This design was run with a modified .lib file in place of the original IHP SG13G2 PDK's. Gate delays, capacitances and power were changed (see the excerpt below), so these are not the results of the original IHP SG13G2. The PDK's .lef, .gds and wire RC files are unchanged.

--- src/rtl/seq_bit_tx_pkg.sv ---
`default_nettype none
// +--------------------------------------------------------------------+
// | seq_bit_tx_pkg : shared types and helpers for the serial bit tx    |
// | Revision 1.0                                                        |
// +--------------------------------------------------------------------+
package seq_bit_tx_pkg;

  typedef enum logic [1:0] {
    S_IDLE  = 2'd0,
    S_SHIFT = 2'd1,
    S_GAP   = 2'd2
  } state_t;

  function automatic int clog2(input int value);
    int r;
    r = 0;
    for (int v = value - 1; v > 0; v = v >> 1) begin
      r = r + 1;
    end
    return r;
  endfunction

  // Zero or oversized lengths mean "send the full word".
  function automatic int norm_len(input int len, input int width);
    return ((len == 0) || (len > width)) ? width : len;
  endfunction

endpackage
`default_nettype wire

--- src/rtl/seq_bit_tx_fifo.sv ---
`default_nettype none
// +--------------------------------------------------------------------+
// | seq_bit_tx_fifo : 2-entry synchronous FIFO, async active-low reset |
// | Revision 1.0                                                        |
// +--------------------------------------------------------------------+
module seq_bit_tx_fifo #(
  parameter int DW = 12
) (
  input  logic          clk,
  input  logic          rst_n,
  input  logic          push,
  input  logic          pop,
  input  logic [DW-1:0] wdata,
  output logic [DW-1:0] rdata,
  output logic          full,
  output logic          empty
);

  logic [DW-1:0] r_mem [2];
  logic          r_wptr;
  logic          r_rptr;
  logic [1:0]    r_count;
  logic          w_push;
  logic          w_pop;

  assign full   = (r_count == 2'd2);
  assign empty  = (r_count == 2'd0);
  assign w_push = push && !full;
  assign w_pop  = pop && !empty;
  assign rdata  = r_mem[r_rptr];

  always_ff @(posedge clk or negedge rst_n) begin
    if (!rst_n) begin
      r_wptr  <= 1'b0;
      r_rptr  <= 1'b0;
      r_count <= 2'd0;
    end else begin
      if (w_push) r_wptr <= ~r_wptr;
      if (w_pop)  r_rptr <= ~r_rptr;
      case ({w_push, w_pop})
        2'b10:   r_count <= r_count + 2'd1;
        2'b01:   r_count <= r_count - 2'd1;
        default: r_count <= r_count;
      endcase
    end
  end

  // Storage needs no reset: the flushed count makes stale entries unreachable.
  always_ff @(posedge clk) begin
    if (w_push) r_mem[r_wptr] <= wdata;
  end

endmodule
`default_nettype wire

--- src/rtl/seq_bit_tx.sv ---
`default_nettype none
// +--------------------------------------------------------------------+
// | seq_bit_tx : buffered MSB-first serial bit transmitter with gap     |
// | Revision 1.0                                                        |
// +--------------------------------------------------------------------+
module seq_bit_tx
  import seq_bit_tx_pkg::*;
#(
  parameter int   WIDTH    = 8,
  parameter int   LEN_W    = 4,
  parameter int   GAP      = 0,
  parameter logic IDLE_BIT = 1'b0
) (
  input  logic             clk,
  input  logic             rst_n,
  input  logic [WIDTH-1:0] in_data,
  input  logic [LEN_W-1:0] in_len,
  input  logic             in_valid,
  output logic             in_ready,
  output logic             x,
  output logic             x_valid,
  output logic             done,
  output logic             busy
);

  localparam int GAP_W = (clog2(GAP + 1) < 1) ? 1 : clog2(GAP + 1);
  localparam int DW    = WIDTH + LEN_W;
  localparam logic [LEN_W-1:0] c_width    = LEN_W'(WIDTH);
  localparam logic [GAP_W-1:0] c_gap_load = GAP_W'((GAP > 0) ? GAP - 1 : 0);

  state_t           r_state, w_state_n;
  logic [WIDTH-1:0] r_sh, w_sh_n;
  logic [LEN_W-1:0] r_rem, w_rem_n;
  logic [GAP_W-1:0] r_gap, w_gap_n;
  logic             r_x, w_x_n;
  logic             r_xv, w_xv_n;
  logic             r_done, w_done_n;
  logic             r_in_ready;

  logic             w_push, w_pop, w_load;
  logic             w_full, w_empty, w_full_n;
  logic [LEN_W-1:0] w_wlen;
  logic [DW-1:0]    w_rdata;
  logic [WIDTH-1:0] w_rd_data, w_ld_sh;
  logic [LEN_W-1:0] w_rd_len;

  assign w_push = in_valid && r_in_ready;
  assign w_wlen = LEN_W'(norm_len(int'(in_len), WIDTH));

  seq_bit_tx_fifo #(.DW(DW)) u_fifo (
    .clk   (clk),
    .rst_n (rst_n),
    .push  (w_push),
    .pop   (w_pop),
    .wdata ({in_data, w_wlen}),
    .rdata (w_rdata),
    .full  (w_full),
    .empty (w_empty)
  );

  assign w_rd_data = w_rdata[DW-1:LEN_W];
  assign w_rd_len  = w_rdata[LEN_W-1:0];
  // Left-align so the first bit to send always sits at the MSB.
  assign w_ld_sh   = w_rd_data << (c_width - w_rd_len);

  assign w_full_n  = w_full ? !w_pop : (!w_empty && w_push && !w_pop);

  always_comb begin
    w_state_n = r_state;
    w_sh_n    = r_sh;
    w_rem_n   = r_rem;
    w_gap_n   = r_gap;
    w_x_n     = IDLE_BIT;
    w_xv_n    = 1'b0;
    w_done_n  = 1'b0;
    w_pop     = 1'b0;
    w_load    = 1'b0;
    case (r_state)
      S_IDLE: begin
        if (!w_empty) w_load = 1'b1;
      end
      S_SHIFT: begin
        // r_rem counts bits still to send after the one on x now.
        if (r_rem != '0) begin
          w_x_n    = r_sh[WIDTH-1];
          w_sh_n   = r_sh << 1;
          w_rem_n  = r_rem - LEN_W'(1);
          w_xv_n   = 1'b1;
          w_done_n = (r_rem == LEN_W'(1));
        end else if (GAP > 0) begin
          w_state_n = S_GAP;
          w_gap_n   = c_gap_load;
        end else if (!w_empty) begin
          w_load = 1'b1;
        end else begin
          w_state_n = S_IDLE;
        end
      end
      S_GAP: begin
        if (r_gap != '0)   w_gap_n = r_gap - GAP_W'(1);
        else if (!w_empty) w_load = 1'b1;
        else               w_state_n = S_IDLE;
      end
      default: w_state_n = S_IDLE;
    endcase
    if (w_load) begin
      w_pop     = 1'b1;
      w_state_n = S_SHIFT;
      w_x_n     = w_ld_sh[WIDTH-1];
      w_sh_n    = w_ld_sh << 1;
      w_rem_n   = w_rd_len - LEN_W'(1);
      w_xv_n    = 1'b1;
      w_done_n  = (w_rd_len == LEN_W'(1));
    end
  end

  always_ff @(posedge clk or negedge rst_n) begin
    if (!rst_n) begin
      r_state    <= S_IDLE;
      r_sh       <= '0;
      r_rem      <= '0;
      r_gap      <= '0;
      r_x        <= IDLE_BIT;
      r_xv       <= 1'b0;
      r_done     <= 1'b0;
      r_in_ready <= 1'b0;
    end else begin
      r_state    <= w_state_n;
      r_sh       <= w_sh_n;
      r_rem      <= w_rem_n;
      r_gap      <= w_gap_n;
      r_x        <= w_x_n;
      r_xv       <= w_xv_n;
      r_done     <= w_done_n;
      r_in_ready <= !w_full_n;
    end
  end

  assign in_ready = r_in_ready;
  assign x        = r_x;
  assign x_valid  = r_xv;
  assign done     = r_done;
  assign busy     = !w_empty || (r_state != S_IDLE);

endmodule
`default_nettype wire

--- config.mk ---
export PLATFORM = ihp-sg13g2
export DESIGN_NAME = seq_bit_tx
export DESIGN_NICKNAME = d
export VERILOG_FILES = /design/src/rtl/seq_bit_tx_pkg.sv /design/src/rtl/seq_bit_tx_fifo.sv /design/src/rtl/seq_bit_tx.sv
export SDC_FILE = /design/constraint.sdc
export NUM_CORES = 1
export LEC_CHECK = 0
export BUFFER_PORTS_ARGS = -buffer_cell sg13g2_buf_2
export CORE_MARGIN = 30
export CORE_UTILIZATION = 54
export CTS_BUF_LIST = sg13g2_buf_4 sg13g2_buf_8 sg13g2_buf_16
export DETAILED_ROUTE_END_ITERATION = 12
export GPL_ROUTABILITY_DRIVEN = 0
export LIB_FILES = /design/modified/sg13g2_stdcell_typ_1p20V_25C.lib
export PLACE_DENSITY_LB_ADDON = 0.1
export SLEW_MARGIN = 20
export SYNTH_ARGS = -nofsm -noshare
export SYNTH_HDL_FRONTEND = slang
export SYNTH_SLANG_ARGS = --single-unit
--- constraint.sdc ---
create_clock -name clk -period 1.45 [get_ports clk]
set_input_delay 0.145 -clock clk [delete_from_list [all_inputs] [get_ports clk]]
set_output_delay 0.145 -clock clk [all_outputs]
set_load 0.05 [all_outputs]
--- ihp-sg13g2_excerpts/config.mk ---
# From ihp-sg13g2/config.mk (excerpt)
# The design's config.mk overrides what is set with ?=.
export DONT_USE_CELLS += \
sg13g2_lgcp_1 \
sg13g2_sighold \
sg13g2_slgcp_1 \
sg13g2_dfrbp_2
export MIN_ROUTING_LAYER    ?= Metal2
export MAX_ROUTING_LAYER    ?= Metal5
--- ihp-sg13g2_excerpts/tech.lef ---
# From ihp-sg13g2/lef/sg13g2_tech.lef (excerpt)
LAYER Metal1
  TYPE ROUTING ;
  DIRECTION HORIZONTAL ;
  PITCH 0.42 ;
  WIDTH 0.16 ;
END Metal1
LAYER Metal2
  TYPE ROUTING ;
  DIRECTION VERTICAL ;
  PITCH 0.48 ;
  WIDTH 0.20 ;
END Metal2
LAYER Metal3
  TYPE ROUTING ;
  DIRECTION HORIZONTAL ;
  PITCH 0.42 ;
  WIDTH 0.20 ;
END Metal3
LAYER Metal4
  TYPE ROUTING ;
  DIRECTION VERTICAL ;
  PITCH 0.48 ;
  WIDTH 0.20 ;
END Metal4
LAYER Metal5
  TYPE ROUTING ;
  DIRECTION HORIZONTAL ;
  PITCH 0.42 ;
  WIDTH 0.20 ;
END Metal5
# From ihp-sg13g2/lef/sg13g2_stdcell.lef (excerpt)
SITE CoreSite
  CLASS CORE ;
  SIZE 0.48 BY 3.78 ;
END CoreSite
--- ihp-sg13g2_excerpts/setRC.tcl ---
# From ihp-sg13g2/setRC.tcl (excerpt)
# Resistance in kohm and capacitance in pF, per um of wire. Final timing uses extracted values instead.
set_layer_rc -layer Metal2 -resistance 2.53519E-03 -capacitance 1.69121E-04
set_layer_rc -layer Metal3 -resistance 1.54329E-03 -capacitance 1.82832E-04
set_layer_rc -layer Metal4 -resistance 6.31424E-04 -capacitance 1.66454E-04
set_layer_rc -layer Metal5 -resistance 6.84051E-04 -capacitance 8.57431E-05
set_wire_rc -signal -resistance 2.07259E-03 -capacitance 1.73072E-04
set_wire_rc -clock -resistance 2.48603E-03 -capacitance 1.44812E-04
--- ihp-sg13g2_excerpts/modified/cells.lib ---
/* modified .lib (not the original values) */
/* An excerpt, not the whole library; the values are the modified ones that the flow read. It holds,
   for a selection of cell families, the type with the most instances after synthesis. It also
   covers part of the worst setup path after synthesis. Delay tables are given for some arcs of that
   path, cut to the rows and columns near its slews and loads. Of an arc's conditions, only those
   that set its delay on the path are kept. Further tables are examples, with their first few index
   points only. Other cells, attributes and tables are omitted. */
/* /design/modified/sg13g2_stdcell_typ_1p20V_25C.lib (modified) */
library (sg13g2_stdcell_typ_1p20V_25C) {
  delay_model : table_lookup;
  capacitive_load_unit (1,pf);
  leakage_power_unit : "1pW";
  time_unit : "1ns";
  voltage_unit : "1V";
  nom_voltage : 1.2;
  power_lut_template (POWER_7x7ds1) {
    variable_1 : input_transition_time;
    variable_2 : total_output_net_capacitance;
  }
  lu_table_template (TIMING_DELAY_7x7ds1) {
    variable_1 : input_net_transition;
    variable_2 : total_output_net_capacitance;
  }
  power_lut_template (passive_POWER_7x1ds1) {
    variable_1 : input_transition_time;
  }
  cell (sg13g2_a21o_1) {
    area : 12.7008;
    cell_leakage_power : 226.363;
    pin (X) {
      direction : "output";
      function : "((A1*A2)+B1)";
      max_capacitance : 0.3;
      timing () {
        related_pin : "A2";
        timing_sense : positive_unate;
        timing_type : combinational;
        when : "!B1";
        cell_fall (TIMING_DELAY_7x7ds1) {
          index_1 ("0.0186, 0.0966");
          index_2 ("0.001, 0.0234");
          values ( \
            "0.0935143, 0.153481", \
            "0.122578, 0.183156" \
          );
        }
      }
    }
    pin (A1) {
      direction : "input";
      capacitance : 0.00279911;
    }
    pin (A2) {
      direction : "input";
      capacitance : 0.00289156;
    }
    pin (B1) {
      direction : "input";
      capacitance : 0.00271058;
    }
  }
  cell (sg13g2_and2_1) {
    area : 9.072;
    cell_leakage_power : 148.619;
    pin (X) {
      direction : "output";
      function : "(A*B)";
      max_capacitance : 0.3;
      timing () {
        related_pin : "A";
        timing_sense : positive_unate;
        timing_type : combinational;
        cell_rise (TIMING_DELAY_7x7ds1) {
          index_1 ("0.0186, 0.0966, 0.174");
          index_2 ("0.001, 0.0234");
          values ( \
            "0.0643086, 0.13103", \
            "0.0955326, 0.163198", \
            "0.116023, 0.184489" \
          );
        }
      }
    }
    pin (A) {
      direction : "input";
      capacitance : 0.00239001;
    }
    pin (B) {
      direction : "input";
      capacitance : 0.00238395;
    }
  }
  cell (sg13g2_buf_1) {
    area : 7.2576;
    cell_leakage_power : 100.388;
    pin (X) {
      direction : "output";
      function : "A";
      max_capacitance : 0.3;
    }
    pin (A) {
      direction : "input";
      capacitance : 0.00217285;
    }
  }
  cell (sg13g2_buf_16) {
    area : 45.36;
    pin (X) {
      direction : "output";
      function : "A";
      max_capacitance : 4.8;
      timing () {
        related_pin : "A";
        timing_sense : positive_unate;
        timing_type : combinational;
        cell_fall (TIMING_DELAY_7x7ds1) {
          index_1 ("0.0186, 0.0966");
          index_2 ("0.001, 0.3744, 0.624");
          values ( \
            "0.0542857, 0.111422, 0.142168", \
            "0.086135, 0.144384, 0.175055" \
          );
        }
      }
    }
    pin (A) {
      direction : "input";
      capacitance : 0.0163679;
    }
  }
  cell (sg13g2_buf_4) {
    area : 14.5152;
    pin (X) {
      direction : "output";
      function : "A";
      max_capacitance : 1.2;
      timing () {
        related_pin : "A";
        timing_sense : positive_unate;
        timing_type : combinational;
        cell_rise (TIMING_DELAY_7x7ds1) {
          index_1 ("0.0186, 0.0966, 0.174");
          index_2 ("0.001, 0.0936");
          values ( \
            "0.0609419, 0.125966", \
            "0.0968033, 0.162844", \
            "0.122179, 0.190347" \
          );
        }
      }
    }
    pin (A) {
      direction : "input";
      capacitance : 0.00355406;
    }
  }
  cell (sg13g2_dfrbpq_1) {
    area : 48.9888;
    cell_leakage_power : 699.407;
    pin (Q) {
      direction : "output";
      function : "IQ";
      max_capacitance : 0.3;
      timing () {
        related_pin : "CLK";
        timing_sense : non_unate;
        timing_type : rising_edge;
        cell_fall (TIMING_DELAY_7x7ds1) {
          index_1 ("0.0186, 0.0966");
          index_2 ("0.001, 0.0234, 0.039");
          values ( \
            "0.186685, 0.253033, 0.294915", \
            "0.232192, 0.298692, 0.34074" \
          );
        }
      }
    }
    pin (CLK) {
      direction : "input";
      capacitance : 0.00235423;
      internal_power () {
        rise_power (passive_POWER_7x1ds1) {
          index_1 ("0.0186, 0.0966, 0.174");
          values ( \
            "0.0192214, 0.0185493, 0.0185952" \
          );
        }
      }
    }
    pin (D) {
      direction : "input";
      capacitance : 0.00120668;
    }
    pin (RESET_B) {
      direction : "input";
      capacitance : 0.00432366;
    }
    ff (IQ,IQN) {
      clear : "RESET_B'";
      clocked_on : "CLK";
      next_state : "D";
    }
  }
  cell (sg13g2_inv_1) {
    area : 5.4432;
    cell_leakage_power : 109.626;
    pin (Y) {
      direction : "output";
      function : "!(A)";
      max_capacitance : 0.3;
      timing () {
        related_pin : "A";
        timing_sense : negative_unate;
        timing_type : combinational;
        cell_rise (TIMING_DELAY_7x7ds1) {
          index_1 ("0.0186, 0.0966");
          index_2 ("0.001, 0.0234");
          values ( \
            "0.0277623, 0.114611", \
            "0.0537751, 0.171962" \
          );
        }
      }
    }
    pin (A) {
      direction : "input";
      capacitance : 0.0029248;
    }
  }
  cell (sg13g2_mux2_1) {
    area : 18.144;
    cell_leakage_power : 322.704;
    pin (X) {
      direction : "output";
      function : "(!S*A0)+(S*A1)";
      max_capacitance : 0.3;
      timing () {
        related_pin : "A0";
        timing_sense : positive_unate;
        timing_type : combinational;
        cell_fall (TIMING_DELAY_7x7ds1) {
          index_1 ("0.0186, 0.0966");
          index_2 ("0.001, 0.0234");
          values ( \
            "0.119538, 0.211088", \
            "0.158403, 0.251294" \
          );
        }
      }
      timing () {
        related_pin : "S";
        timing_sense : negative_unate;
        timing_type : combinational;
        when : "(A0 * !A1)";
        cell_rise (TIMING_DELAY_7x7ds1) {
          index_1 ("0.0186, 0.0966");
          index_2 ("0.001, 0.0234");
          values ( \
            "0.142141, 0.227309", \
            "0.183101, 0.268397" \
          );
        }
      }
      internal_power () {
        related_pin : "S";
        rise_power (POWER_7x7ds1) {
          index_1 ("0.0186, 0.0966");
          index_2 ("0.001, 0.0234");
          values ( \
            "0.0115275, 0.0120109", \
            "0.0114115, 0.0118703" \
          );
        }
      }
    }
    pin (A0) {
      direction : "input";
      capacitance : 0.00272494;
    }
    pin (A1) {
      direction : "input";
      capacitance : 0.00282692;
    }
    pin (S) {
      direction : "input";
      capacitance : 0.0049493;
    }
  }
  cell (sg13g2_mux4_1) {
    area : 38.1024;
    pin (X) {
      direction : "output";
      function : "(A0*(!S0*!S1))+(A1*(S0*!S1))+(A2*(!S0*S1))+(A3*(S0*S1))";
      max_capacitance : 0.3;
      timing () {
        related_pin : "S0";
        timing_sense : negative_unate;
        timing_type : combinational;
        when : "(A2 * !A3 * S1)";
        cell_fall (TIMING_DELAY_7x7ds1) {
          index_1 ("0.0186, 0.0966");
          index_2 ("0.001, 0.0234");
          values ( \
            "0.239647, 0.339208", \
            "0.288346, 0.387734" \
          );
        }
      }
    }
    pin (A0) {
      direction : "input";
      capacitance : 0.00272675;
    }
    pin (A1) {
      direction : "input";
      capacitance : 0.00270455;
    }
    pin (A2) {
      direction : "input";
      capacitance : 0.00272543;
    }
    pin (A3) {
      direction : "input";
      capacitance : 0.00278595;
    }
    pin (S0) {
      direction : "input";
      capacitance : 0.0080838;
    }
    pin (S1) {
      direction : "input";
      capacitance : 0.00491769;
    }
  }
  cell (sg13g2_nand3_1) {
    area : 9.072;
    cell_leakage_power : 134.265;
    pin (Y) {
      direction : "output";
      function : "!(A*B*C)";
      max_capacitance : 0.3;
      timing () {
        related_pin : "A";
        timing_sense : negative_unate;
        timing_type : combinational;
        cell_rise (TIMING_DELAY_7x7ds1) {
          index_1 ("0.0186, 0.0966");
          index_2 ("0.001, 0.0234");
          values ( \
            "0.0256186, 0.0893872", \
            "0.0492942, 0.132368" \
          );
        }
      }
    }
    pin (A) {
      direction : "input";
      capacitance : 0.00282217;
    }
    pin (B) {
      direction : "input";
      capacitance : 0.0029493;
    }
    pin (C) {
      direction : "input";
      capacitance : 0.00291959;
    }
  }
  cell (sg13g2_nor2_1) {
    area : 7.2576;
    cell_leakage_power : 99.5082;
    pin (Y) {
      direction : "output";
      function : "!(A+B)";
      max_capacitance : 0.3;
      timing () {
        related_pin : "A";
        timing_sense : negative_unate;
        timing_type : combinational;
        cell_rise (TIMING_DELAY_7x7ds1) {
          index_1 ("0.0186, 0.0966, 0.174");
          index_2 ("0.001, 0.0234, 0.039");
          values ( \
            "0.0327194, 0.134875, 0.204903", \
            "0.0511763, 0.159151, 0.229414", \
            "0.061205, 0.180333, 0.251492" \
          );
        }
      }
    }
    pin (A) {
      direction : "input";
      capacitance : 0.00349678;
    }
    pin (B) {
      direction : "input";
      capacitance : 0.00335692;
    }
  }
  cell (sg13g2_o21ai_1) {
    area : 9.072;
    cell_leakage_power : 119.042;
    pin (Y) {
      direction : "output";
      function : "!((A1+A2)*B1)";
      max_capacitance : 0.3;
      timing () {
        related_pin : "A1";
        timing_sense : negative_unate;
        timing_type : combinational;
        cell_rise (TIMING_DELAY_7x7ds1) {
          index_1 ("0.0186, 0.0966");
          index_2 ("0.001, 0.0234");
          values ( \
            "0.051468, 0.172193", \
            "0.0734182, 0.197145" \
          );
        }
      }
      internal_power () {
        related_pin : "B1";
        rise_power (POWER_7x7ds1) {
          index_1 ("0.0186, 0.0966, 0.174");
          index_2 ("0.001, 0.0234, 0.039");
          values ( \
            "0.00300348, 0.00391429, 0.00390077", \
            "0.00273149, 0.00349569, 0.00356481", \
            "0.00299445, 0.00323915, 0.00348097" \
          );
        }
      }
    }
    pin (A1) {
      direction : "input";
      capacitance : 0.00360756;
    }
    pin (A2) {
      direction : "input";
      capacitance : 0.00357444;
    }
    pin (B1) {
      direction : "input";
      capacitance : 0.0034343;
    }
  }
  cell (sg13g2_or2_1) {
    area : 9.072;
    cell_leakage_power : 103.406;
    pin (X) {
      direction : "output";
      function : "(A+B)";
      max_capacitance : 0.3;
      timing () {
        related_pin : "A";
        timing_sense : positive_unate;
        timing_type : combinational;
        cell_rise (TIMING_DELAY_7x7ds1) {
          index_1 ("0.0186, 0.0966");
          index_2 ("0.001, 0.0234");
          values ( \
            "0.076095, 0.16516", \
            "0.126266, 0.216038" \
          );
        }
      }
    }
    pin (A) {
      direction : "input";
      capacitance : 0.00293781;
    }
    pin (B) {
      direction : "input";
      capacitance : 0.00273357;
    }
  }
  cell (sg13g2_tiehi) {
    area : 7.2576;
    cell_leakage_power : 98.1317;
    pin (L_HI) {
      direction : "output";
      function : "1";
    }
  }
  cell (sg13g2_xnor2_1) {
    area : 14.5152;
    cell_leakage_power : 165.552;
    pin (Y) {
      direction : "output";
      function : "!(A^B)";
      max_capacitance : 0.3;
      timing () {
        related_pin : "A";
        timing_sense : non_unate;
        timing_type : combinational;
        cell_rise (TIMING_DELAY_7x7ds1) {
          index_1 ("0.0186, 0.0966, 0.174");
          index_2 ("0.001, 0.0234, 0.039");
          values ( \
            "0.0407971, 0.139811, 0.20726", \
            "0.0614534, 0.163937, 0.231659", \
            "0.0742854, 0.184775, 0.253082" \
          );
        }
      }
    }
    pin (A) {
      direction : "input";
      capacitance : 0.0053407;
    }
    pin (B) {
      direction : "input";
      capacitance : 0.00483389;
    }
  }
}
(results with the modified .lib)
======== Word level (Yosys, flattened, before mapping) ========
Memories as Yosys holds them, arrays and structs flattened.
Index checks and enable logic that the tools add are counted.
W data, S select, Z words.
word-level totals
  register bits ........................... 23
  memory bits (writable) .................. 24
  bits of input ports ..................... 15
  output and inout port bits .............. 5
  logic and storage cells ................. 84
  memories ................................ 1
memories
  name          depth  width  read ports  clocked after memory_dff  write ports  RTL line               RTL
  u_fifo.r_mem  2      12     1           0                         1            seq_bit_tx_fifo.sv:19  logic [DW-1:0] r_mem [2];
operators by class
  add/sub/neg operators ................... 6
  order comparisons ....................... 1
  equality and inequality tests ........... 10
  shift operators ......................... 1
  mux-type cells .......................... 31
  bitwise logic cells ..................... 2
  reduce and logical (&&, ||, !) cells .... 21
operator list
  cell                   count
  $mux W8                3
  $mux W1                17
  $mux W4                4
  $eq A4 B1 Y1 const B   2
  $mux W2                4
  $reduce_bool A2 Y1     4
  $shl A8 B4 Y8          1
  $sub A4 B1 Y4 const B  2
  $eq A2 B2 Y1 const B   3
  $ne A3 B3 Y1 const B   2
  $pmux W2 S3            1
  $logic_and A1 B1 Y1    5
  $eq A2 B1 Y1 const B   2
  $gt A4 B4 Y1 const B   1
  $logic_not A1 Y1       4
  $logic_not A2 Y1       2
  $logic_not A4 Y1       1
  $pmux W2 S2            1
  $reduce_bool A4 Y1     1
  $sub A4 B4 Y4 const A  1
  $pmux W1 S3            1
  $reduce_and A3 Y1      1
  $add A2 B1 Y2 const B  1
  $logic_or A1 B1 Y1     2
  5 further kinds        6

======== Logic depth before layout (Yosys ltp) ========
  depth after elaboration ................. 9
  mapped depth ............................ 7
  gate-level depth less buffers ........... 5

======== Hierarchy ========
From an unflattened synthesis, not the netlist that was laid out.
second synthesis, totals
  cell total of the unflattened synthesis .. 224
  area total of the unflattened synthesis .. 4356.1 um^2
modules (own cells, without submodules)
  module           times used  cells each  area an instance (um^2)  seq. area each (um^2)
  seq_bit_tx_fifo  1           89          2304.3                   1371.7
  seq_bit_tx       1           135         2051.8                   783.8

======== Least setup slack after synthesis ========
No wires, ideal clock.
  path type ............................... register to register
  start point ............................. register u_fifo.r_rptr
  end point ............................... register r_sh[6]
  library setup time ...................... 143 ps
  arrival ................................. 1226 ps
  data required time ...................... 1307 ps
  setup slack ............................. 82 ps
  cell stages (with the launch flop) ...... 8
  path buffers ............................ 2
  clock period less this slack ............ 1368 ps
  path through ............................ dfrbpq_1 > buf_16 > mux2_1 > buf_4 > mux4_1 > mux2_1 > mux2_1 > a21o_1
between the ends
  cells in the longest elaborated chain, start to end .. 4
ends and longest elaborated chain
  what                    RTL line               RTL
  from (decl)             seq_bit_tx_fifo.sv:21  logic r_rptr;
  from (signal assigned)  seq_bit_tx_fifo.sv:39  if (w_pop) r_rptr <= ~r_rptr;
  $mem_v2 Z2 W12 (*)      n/a
  $sub A4 B4 Y4           seq_bit_tx.sv:64       assign w_ld_sh = w_rd_data << (c_width - w_rd_len);
  $shl A8 B4 Y8 (*)       seq_bit_tx.sv:64
  $mux W8 (*)             seq_bit_tx.sv:106      if (w_load) begin
  to (signal assigned)    seq_bit_tx.sv:129      r_sh <= w_sh_n;
  to (decl)               seq_bit_tx.sv:32       logic [WIDTH-1:0] r_sh, w_sh_n;
Every way passes the cells marked *; elsewhere a longest branch is shown, timed or not.
A chain may end at the register's enable or synchronous reset.

======== Final worst setup path ========
Same ends and word-level chain as after synthesis.

======== The excerpt's cells in the synthesized netlist ========
cells by type
  library cell                   count  total area (um^2)
  mux2_1                         49     889.1
  dfrbpq_1                       44     2155.5
  o21ai_1                        21     190.5
  nor2_1                         13     94.3
  nand3_1                        12     108.9
  buf_1                          10     72.6
  a21o_1                         9      114.3
  xnor2_1                        8      116.1
  inv_1                          8      43.5
  and2_1                         6      54.4
  mux4_1                         3      114.3
  or2_1                          3      27.2
  buf_16                         1      45.4
  buf_4                          1      14.5
  tiehi                          1      7.3
  types not in the excerpt (12)  50     493.3
  all cells                      239    4541.2

======== Worst setup path after synthesis, arc by arc ========
No wires, ideal clock.
launch
  path type ............................... register to register
  launch clock arrival .................... 0.0000 ns
arcs
  library cell  arc       edge in and out  input slew (ns)  output load (pF)  cell delay (ns)  output arrival (ns)
  dfrbpq_1      CLK to Q  rise to fall     0.0000           0.0161            0.2205           0.2205
  buf_16        A to X    fall to fall     0.0699           0.0439            0.0819           0.3024
  mux2_1        S to X    fall to rise     0.0222           0.0037            0.1543           0.4567
  buf_4         A to X    rise to rise     0.0434           0.0417            0.1011           0.5578
  mux4_1        S0 to X   rise to fall     0.0503           0.0055            0.2793           0.8371
  mux2_1        A0 to X   fall to fall     0.0567           0.0028            0.1459           0.9829
  mux2_1        A1 to X   fall to fall     0.0434           0.0028            0.1393           1.1222
  a21o_1        A2 to X   fall to fall     0.0434           0.0012            0.1034           1.2256
at the end point
  arrival ................................. 1.2256 ns
  data required time ...................... 1.3071 ns
  setup slack ............................. 0.0815 ns

(results with the modified .lib)
==> impl_metrics.py <==
metrics = {
    "sta": {
        "drv_slew": 0,
        "finalSetupViolCount": 0,
        "rsz0062_at_grt": "false",
        "relSlewSlack": 0.9115,
        "fin_skew_ns": 0.004086,
        "drv_fanout": 0,
        "fin_crit_sh": 0.9447,
        "fmax_mhz": 730.1,
        "hold_viol_final": 0,
        "finalCriticalPeriod_ns": 1.370,
        "worst_slew_pin_slew_ns": 0.2220,
        "tns_ns": 0,
    },
    "flow_run": {
        "maxCapViolCount": 0,
    },
    "cts": {
        "cts_made_buffers": 9,
        "path_clk_slew_ns": 0.04,
        "cts_root_buf": "buf_4",
        "cts_tree": "built",
        "clock_latency_ns": 0.20,
        "cts.sinks": 44,
        "cts.path.max_buffers": 2,
        "h-tree-depth": 3,
    },
    "placement": {
        "placed_cells": 294,
        "post-dp-hpwl_um": 6114,
        "dpl-instance-area_sq_um": 4935,
        "portBuffers": 19,
    },
    "yosys": {
        "synth_cells": 239,
        "ys_seq_elements": 44,
        "yosysWarnings": 1,
        "synth_cell_types": 27,
        "yosysSeqAreaShare": 0.4747,
        "avgSynthCellArea_sq_um": 19.00,
        "synth_compound_area_frac": 0.1018,
        "synth-simple-area-share": 0.1187,
        "netlist_area_sq_um": 4541,
        "synth_comb_area_leader": "multiplexers",
        "synthXorXnorAreaFrac": 0.04155,
        "synthMuxAreaShare": 0.2209,
    },
    "die": {
        "rows": 24,
        "ioPinCount": 20,
        "die_x_um": 151.7,
        "initial_core_util": 0.5489,
        "coreArea_sq_um": 8274,
        "taps": 0,
        "die_area_sq_um": 23010,
        "die_h_um": 151.7,
    },
    "global_routing": {
        "antenna_found_initial": 0,
        "grt_pass1_wl_um": 12290,
        "grt_pass1_vias": 1945,
        "grt_max_degree": 9,
        "grt_overflow": 0,
        "grt_usage": 0.04737,
    },
    "worst_setup_path": {
        "worstPathRequired_ns": 1.51,
        "critPathKind": "reg2reg",
        "critPathCaptureType": "register",
        "start_kind": "register",
        "crit_fanout": 3,
        "cp.arrival_ns": 1.43,
    },
    "routing": {
        "num_vias": 1865,
        "drt_iter0_markers": 114,
        "detail-route-antenna-nets": 0,
        "route.metal3.wl_um": 3427,
        "routedWlPerCell_um": 25.44,
        "first_pass_iters": 4,
        "metal2Wirelength_um": 4265,
        "routed_wl_um": 7810,
        "metal4_length_um": 117,
        "drc": 0,
        "vias_per_cell": 6.075,
    },
    "layout": {
        "final_net_count": 320,
        "antenna_cells": 0,
        "syn2layout_area_growth_pct": 12.11,
        "seqCellArea_sq_um": 2156,
        "layout-drive-gt1-share": 0.1010,
        "design_area_sq_um": 5091,
        "multi_input_area_sq_um": 2195,
        "fillers": 449,
        "final_cells": 307,
    },
    "min_path": {
        "hold_class": "in2reg",
    },
    "run_status": {
        "status": "complete, no violations",
    },
}
==> final cells by class <==
| type | instances | share of cell area |
|---|---|---|
| clock buffers | 9 | 0.02566 |
| clock inverters | 4 | 0.004277 |
| inverters | 8 | 0.008553 |
| multi-input cells | 173 | 0.4312 |
| flip-flops and latches | 44 | 0.4234 |
| tie cells | 24 | 0.03421 |
| repair buffers | 45 | 0.07270 |
==> path summary, 6_finish.rpt <==
kind                       slack (ns)                from  cells after the start            endpoint
max                              0.08       u_fifo.r_rptr                      6             r_sh[6]
min                              0.16           in_len[3]                      3  u_fifo.r_mem[1][3]
max reg2reg                      0.08       u_fifo.r_rptr                      6             r_sh[6]
min reg2reg                      0.33  u_fifo.r_mem[1][3]                      2  u_fifo.r_mem[1][3]
max in group asynchronous        1.00               rst_n                      2            r_rem[1]
min in group asynchronous        0.21               rst_n                      1             r_sh[4]
==> cells in the mapped netlist, drive strengths merged <==
| master | n | area (sq um) |
|---|---|---|
| mux2 | 49 | 889.1 |
| dfrbpq | 44 | 2156 |
| o21ai | 21 | 190.5 |
| buf | 13 | 141.5 |
| nor2 | 13 | 94.35 |
| nand3 | 12 | 108.9 |
| a21o | 9 | 114.3 |
| nand2 | 9 | 65.32 |
| inv | 8 | 43.55 |
| nor2b | 8 | 72.58 |
| xnor2 | 8 | 116.1 |
| a21oi | 7 | 63.50 |
| nor3 | 7 | 63.50 |
| a22oi | 6 | 65.09 |
| and2 | 6 | 54.43 |
| xor2 | 5 | 72.58 |
| mux4 | 3 | 114.3 |
| or2 | 3 | 27.22 |
| a221oi | 2 | 29.03 |
| nand2b | 2 | 18.14 |
| and3 | 1 | 12.70 |
| nand4 | 1 | 10.89 |
| nor4 | 1 | 10.89 |
| tiehi | 1 | 7.258 |
==> critical path, cell delays in order, from the launching register on <==
cell	delay [ns]
dfrbpq_1	0.22
mux2_1	0.24
buf_1	0.13
mux4_1	0.30
and2_1	0.10
mux2_1	0.14
a21o_1	0.11
==> stage by stage <==
| step | hold slack, ns | setup WS, ns | util |
|---|---|---|---|
| floorplan | 0.2624 | 0.08151 | - |
| CTS | 0.1570 | 0.07247 | 0.6149 |
| global placement | 0.3174 | 0.1184 | 0.5965 |
| detailed placement | 0.3184 | 0.08076 | 0.5965 |
| global route | 0.1478 | 0.0003866 | 0.6154 |
| finish | 0.1624 | 0.08024 | 0.6154 |
==> metal layers <==
| layer | vias to the layer above | part of all wire | GRT usage |
|---|---|---|---|
| Metal1 | 1001 | - | - |
| Metal2 | 841 | 0.55 | 0.1204 |
| Metal3 | 23 | 0.44 | 0.07427 |
| Metal4 | 0 | 0.015 | 0 |
| Metal5 | - | 0 | 0 |
==> cell families after synthesis <==
family | count (synthesis)
AOI/OAI and AO/OA | 45
and+or+nand+nor | 63
buffers and inverters | 21
DFF | 44
other | 1
muxes | 52
xor gates and xnor gates | 13
==> what timing repair did <==
| item | in CTS | in global routing |
|---|---|---|
| hold endpoints to repair | 0 | 0 |
| gates resized for setup | 0 | 2 |
| setup buffers | 0 | 0 |
| endpoints found under the setup margin | 0 | 2 |
| hold buffers | 0 | 0 |
==> flip-flops by register name (all words and copies together) (netlist names) <==
name and cells:
r_sh 7, u_fifo.r_mem 24, x 1, done 1, x_valid 1, u_fifo.r_rptr 1
in_ready 1, r_state 1, u_fifo.r_wptr 1, u_fifo.r_count 2, r_rem 4
==> cell usage in the layout (no fill, tap or decap) <==
| master | instances |
|---|---|
| a22oi_1 | 6 |
| o21ai_1 | 21 |
| nor2_1 | 13 |
| tiehi | 24 |
| inv_1 | 12 |
| mux2_2 | 1 |
| mux2_1 | 48 |
| and2_1 | 6 |
| or2_1 | 3 |
| a21oi_1 | 7 |
| nor3_1 | 7 |
| nand4_1 | 1 |
| buf_4 | 10 |
| a221oi_1 | 2 |
| nand2b_1 | 2 |
| xor2_1 | 5 |
| nand2_1 | 9 |
| and3_1 | 1 |
| dfrbpq_1 | 44 |
| mux4_1 | 3 |
| nor2b_1 | 8 |
| nand3_1 | 12 |
| buf_1 | 24 |
| a21o_1 | 9 |
| buf_2 | 20 |
| xnor2_1 | 8 |
| nor4_1 | 1 |
Power is left out: the tool's default activity adds up to more than one toggle a clock period on the data nets, which glitch-free logic cannot reach.
